**src/rtl/multicycle_seq_ctrl.sv**
```systemverilog
// Multi-cycle control sequencer for an RV32I-subset datapath. It walks each instruction
// through IF/ID/EX/MEM/WB and issues one-cycle register-enable strobes to a shared datapath.
module multicycle_seq_ctrl #(
   parameter int CNT_W = 32
) (
   input  logic             cpu_clk,
   input  logic             cpu_rst,
   input  logic [6:0]       opcode,
   input  logic             branch_taken,
   input  logic             irom_ack,
   input  logic             dram_ack,
   output logic             irom_req,
   output logic             dram_req,
   output logic             dram_we,
   output logic             ir_we,
   output logic             ab_we,
   output logic             aluo_we,
   output logic             mdr_we,
   output logic             rf_we,
   output logic             pc_we,
   output logic             pc_tgt,
   output logic             illegal,
   output logic [2:0]       state_o,
   output logic [CNT_W-1:0] instret
);

   typedef enum logic [2:0] {
      ST_IDLE = 3'd0,
      ST_IF   = 3'd1,
      ST_ID   = 3'd2,
      ST_EX   = 3'd3,
      ST_MEM  = 3'd4,
      ST_WB   = 3'd5,
      ST_TRAP = 3'd7
   } state_t;

   typedef enum logic [2:0] {
      CL_R     = 3'd0,
      CL_IALU  = 3'd1,
      CL_LOAD  = 3'd2,
      CL_STORE = 3'd3,
      CL_BR    = 3'd4,
      CL_JAL   = 3'd5,
      CL_JALR  = 3'd6,
      CL_LUI   = 3'd7
   } class_t;

   localparam logic [6:0] OPC_R     = 7'b0110011;
   localparam logic [6:0] OPC_IALU  = 7'b0010011;
   localparam logic [6:0] OPC_LOAD  = 7'b0000011;
   localparam logic [6:0] OPC_STORE = 7'b0100011;
   localparam logic [6:0] OPC_BR    = 7'b1100011;
   localparam logic [6:0] OPC_JAL   = 7'b1101111;
   localparam logic [6:0] OPC_JALR  = 7'b1100111;
   localparam logic [6:0] OPC_LUI   = 7'b0110111;

   state_t           state_q, state_d;
   class_t           class_q, class_d;
   logic             illegal_q, illegal_d;
   logic [CNT_W-1:0] instret_q;
   class_t           dec_class;
   logic             dec_valid;

   always_comb begin
      dec_valid = 1'b1;
      dec_class = CL_R;
      case (opcode)
         OPC_R:     dec_class = CL_R;
         OPC_IALU:  dec_class = CL_IALU;
         OPC_LOAD:  dec_class = CL_LOAD;
         OPC_STORE: dec_class = CL_STORE;
         OPC_BR:    dec_class = CL_BR;
         OPC_JAL:   dec_class = CL_JAL;
         OPC_JALR:  dec_class = CL_JALR;
         OPC_LUI:   dec_class = CL_LUI;
         default:   dec_valid = 1'b0;
      endcase
   end

   // Next state; acks are only looked at inside their own request window.
   always_comb begin
      state_d   = state_q;
      class_d   = class_q;
      illegal_d = illegal_q;
      case (state_q)
         ST_IDLE: state_d = ST_IF;
         ST_IF: begin
            if (irom_ack) state_d = ST_ID;
         end
         ST_ID: begin
            if (dec_valid) begin
               class_d = dec_class;
               state_d = ST_EX;
            end else begin
               illegal_d = 1'b1;
               state_d   = ST_TRAP;
            end
         end
         ST_EX: begin
            case (class_q)
               CL_BR:             state_d = ST_IF;
               CL_LOAD, CL_STORE: state_d = ST_MEM;
               default:           state_d = ST_WB;
            endcase
         end
         ST_MEM: begin
            if (dram_ack) state_d = (class_q == CL_LOAD) ? ST_WB : ST_IF;
         end
         ST_WB:   state_d = ST_IF;
         ST_TRAP: state_d = ST_TRAP;
         default: state_d = ST_IDLE;
      endcase
   end

   // Strobes are decoded from the current state so each lands in exactly one cycle.
   always_comb begin
      irom_req = 1'b0;
      dram_req = 1'b0;
      dram_we  = 1'b0;
      ir_we    = 1'b0;
      ab_we    = 1'b0;
      aluo_we  = 1'b0;
      mdr_we   = 1'b0;
      rf_we    = 1'b0;
      pc_we    = 1'b0;
      pc_tgt   = 1'b0;
      case (state_q)
         ST_IF: begin
            irom_req = 1'b1;
            ir_we    = irom_ack;
         end
         ST_ID: ab_we = 1'b1;
         ST_EX: begin
            aluo_we = 1'b1;
            if (class_q == CL_BR) begin
               pc_we  = 1'b1;
               pc_tgt = branch_taken;
            end
         end
         ST_MEM: begin
            dram_req = 1'b1;
            dram_we  = (class_q == CL_STORE);
            mdr_we   = dram_ack && (class_q == CL_LOAD);
            pc_we    = dram_ack && (class_q == CL_STORE);
         end
         ST_WB: begin
            rf_we  = 1'b1;
            pc_we  = 1'b1;
            pc_tgt = (class_q == CL_JAL) || (class_q == CL_JALR);
         end
         default: ;
      endcase
   end

   always_ff @(posedge cpu_clk or posedge cpu_rst) begin
      if (cpu_rst) begin
         state_q   <= ST_IDLE;
         class_q   <= CL_R;
         illegal_q <= 1'b0;
         instret_q <= '0;
      end else begin
         state_q   <= state_d;
         class_q   <= class_d;
         illegal_q <= illegal_d;
         if (pc_we) instret_q <= instret_q + {{(CNT_W-1){1'b0}}, 1'b1};
      end
   end

   assign illegal = illegal_q;
   assign state_o = state_q;
   assign instret = instret_q;

endmodule
```
**config.mk**
```make
export PLATFORM = asap7
export DESIGN_NAME = multicycle_seq_ctrl
export DESIGN_NICKNAME = d
export VERILOG_FILES = /design/src/rtl/multicycle_seq_ctrl.sv
export SDC_FILE = /design/constraint.sdc
export NUM_CORES = 1
export LEC_CHECK = 0
export BUFFER_PORTS_ARGS = -buffer_cell BUFx2_ASAP7_75t_R
export CORE_MARGIN = 1
export CORE_UTILIZATION = 40
export CORNER = TC
export DETAILED_ROUTE_END_ITERATION = 6
export PLACE_DENSITY = 0.61
export RECOVER_POWER = 100
export SYNTH_ARGS = -nofsm -noshare
export SYNTH_HDL_FRONTEND = slang
export SYNTH_SLANG_ARGS = --single-unit
```
**constraint.sdc**
```tcl
# times in ps, capacitances in fF
create_clock -name cpu_clk -period 390 [get_ports cpu_clk]
set_input_delay 58.5 -clock cpu_clk [delete_from_list [all_inputs] [get_ports cpu_clk]]
set_output_delay 58.5 -clock cpu_clk [all_outputs]
set_load 1 [all_outputs]
```
==> qor.csv <==
stage;metric;value;unit
critical_path;startpoint;state_o[0]$_DFFE_PP0P_;
cells_and_area;diodes;0;
placed_design;gp_congestion;0.541;
critical_path;worstPathMaxFanout;32;
critical_path;path_class;register to output pin;
global_routing;gr-total-overflow;0;
timing;hold_viol;0;
clock_network;cts.path.max_buffers;2;
clock_network;cts_made_buffers;5;
critical_path;cp_slowest_cell;DFFASRHQNx1;
synth;async_flop_share;1.00;
floorplanning;die_w;11.2;µm
synth;synth_seq_area_share;0.433;
timing;setup_viol;0;
clock_network;cts_tree;done;
synth;synth.top_cell.area_share;0.433;
timing;rsz0062_at_grt;false;
synth;post_synth.cell_area_avg;0.144;µm²
global_routing;grt_usage;0.0631;
cells_and_area;areaGrowthSynthToFinish;24.7;%
cells_and_area;layout-drive-gt1-share;0.339;
timing;layout_min_cycle_time;374;ps
outcome;status;finished clean;
run;maxCapViolations;0;
synth;synth_area;34.2;µm²
power;cellPowerDensity;9460;nW/µm²
placed_design;io_buffers;57;
floorplanning;die_h;11.2;µm
synth;yosys.area.top_type;DFFASRHQNx1;
clock_network;insertion_delay;54;ps
synth;synth-seq-cells;39;
critical_path;crit_path_max_incr_delay;85;ps
timing;fmax;2670;MHz
timing;worst_slew_pin_slew;174;ps
synth;synth_top_flop_cell;DFFASRHQNx1;
floorplanning;initial_core_util;0.418;
routing;num_vias;2412;
critical_path;crit_chain;INVx2 -> AND3x1 -> AOI221x1 -> BUFx5 -> INVx1 -> BUFx2;
critical_path;r2r_cells;5;
routing;wire_per_inst;1.58;µm
timing;fin_setup_tns;0;ps
critical_path;timing.rr.end;instret[20]$_DFFE_PP0P_;
timing;max_slew_margin;0.457;
synth;ys_top_cells_by_area;DFFASRHQNx1 (43%), XNOR2x2 (7.5%), XNOR2x1 (6.7%);
routing;firstDrtPassIters;3;
floorplanning;die-area;126;µm²
critical_path;rrSetupSlack;47;ps
synth;ys_types;33;
synth;synth_cells;238;
synth;yosys.cell_count.top_type;INVx1;
critical_path;crit_path_end;pc_we;
clock_network;clock_sinks;39;
synth;synth_common_cells;INVx1 (44), DFFASRHQNx1 (39), OR3x1 (21);
floorplanning;ios;58;
critical_path;critical_path_arrival;316;ps
global_routing;grt_max_degree;40;
cells_and_area;fin_nets;350;
floorplanning;rows;33;
power;power_leakage;32.3;nW
critical_path;end_kind;output pin;
critical_path;crit_required;332;ps
critical_path;timing.rr.start;instret[4]$_DFFE_PP0P_;
floorplanning;core_area;81.8;µm²
cells_and_area;final_util;0.521;
clock_network;cts_max_level;2;
clock_network;root_buffer;BUFx2;
global_routing;grt_pass1_vias;2305;
routing;ant_nets;0;
routing;viasPerCell;5.96;
routing;drt_wl_total;641;µm
synth;synth_warnings;1;
global_routing;grt_pass1_wl;1050;µm
routing;drt_iter0_drc;66;
worst_hold_path;hp-class;input port to register;
routing;drc_errors;0;
placed_design;hpwlAfterDp;484;µm
power;ir_worst_vdd;2.68;mV
critical_path;critPathLaunchType;register;
power;total_power;403;µW
timing;finalMaxSlewViolations;0;
timing;fin_crit_sh;0.960;
clock_network;clk_pin_slew;35;ps
clock_network;hold_buffers;0;
timing;fin_skew;5.97;ps
timing repair:
action                                  CTS  global route
resized for setup                         0             3
endpoints found under the setup margin    1             1
setup buffers                             1             2
how the worst min path moves through the flow:
stage                         endpoint  slack (ps)  depth (start not counted)                    start
4_1_cts         class_q[2]$_DFFE_PP0P_          39                          3                opcode[1]
6_report        class_q[2]$_DFFE_PP0P_          40                          3                opcode[1]
5_1_grt         class_q[2]$_DFFE_PP0P_          36                          3                opcode[1]
2_1_floorplan  instret[31]$_DFFE_PP0P_          67                          2  instret[31]$_DFFE_PP0P_
3_5_place_dp   instret[31]$_DFFE_PP0P_          66                          2  instret[31]$_DFFE_PP0P_
3_3_place_gp   instret[31]$_DFFE_PP0P_          66                          2  instret[31]$_DFFE_PP0P_
layout make-up:
cell class,count,area (µm²)
tap,66,1.92
tie,39,1.71
multi-input combinational,141,16.3
clock buffer,8,0.977
inverter,47,2.10
fill,494,39.2
timing repair buffer,65,4.83
sequential,39,14.8
cell families after synthesis:
group,synth area share
flip-flops,0.433
other,0.00128
XOR/XNOR,0.146
buffers and inverters,0.0887
AO/OA/AOI/OAI,0.0849
AND/OR/NAND/NOR,0.246
layer usage:
| metal | vias to the layer above | wire length (µm) | track usage |
|---|---|---|---|
| M1 | 943 | - | - |
| M2 | 1332 | 240 | 0.134 |
| M3 | 114 | 302 | 0.124 |
| M4 | 23 | 77 | 0.0345 |
| M5 | 0 | 19 | 0.0171 |
| M6 | 0 | 0 | 0 |
| M7 | - | 0 | 0 |
layout by cell type, fill, tap and decap left out, types with 2 or more instances in the layout:
cell,netlist,routed
DFFASRHQNx1,39,39
AND2x2,10,10
BUFx2,5,66
BUFx10,0,3
INVx1,44,45
OR5x1,8,8
XNOR2x1,13,13
AND3x1,13,13
AND4x1,4,4
BUFx3,3,3
OR4x1,18,18
OA21x2,7,7
AND5x1,2,2
AO21x1,6,6
XNOR2x2,16,16
NOR2x1,5,5
TIEHIx1,1,39
AOI21x1,4,4
NAND2x1,2,2
OR3x1,21,21
OAI21x1,2,2
per-stage QoR:
step / hold slack (ps) / area [µm²] / worst slack (ps) / std cells
2_1_floorplan: 67.1 / 35.8 / 68.1 / 276
3_3_place_gp: 66.0 / 41.4 / 50.3 / 394
3_5_place_dp: 66.3 / 41.4 / 48.9 / 394
4_1_cts: 38.8 / 42.5 / 1.28 / 403
5_1_grt: 36.3 / 42.6 / 0.393 / 405
6_report: 40.1 / 42.6 / 15.7 / 405
sequential cells by signal, summed over array words and instances (netlist names):
register and cells:
state_o 3, class_q 3, illegal 1, instret 32
worst max-delay path, delay by kind of cell, from the launching register on:
| kind | cells | cell delay (ps) |
|---|---|---|
| AO/OA/AOI/OAI | 1 | 19 |
| buffers and inverters | 4 | 112 |
| AND/OR/NAND/NOR | 1 | 42 |
| flip-flops | 1 | 85 |
where the power goes:
part | internal [mW] | leakage (nW) | switching [mW]
combinational | 0.0902 | 24.9 | 0.0993
sequential | 0.110 | 6.12 | 0.0199
clock | 0.0452 | 1.26 | 0.0394
Note: power is estimated with default switching activity, not from simulation.
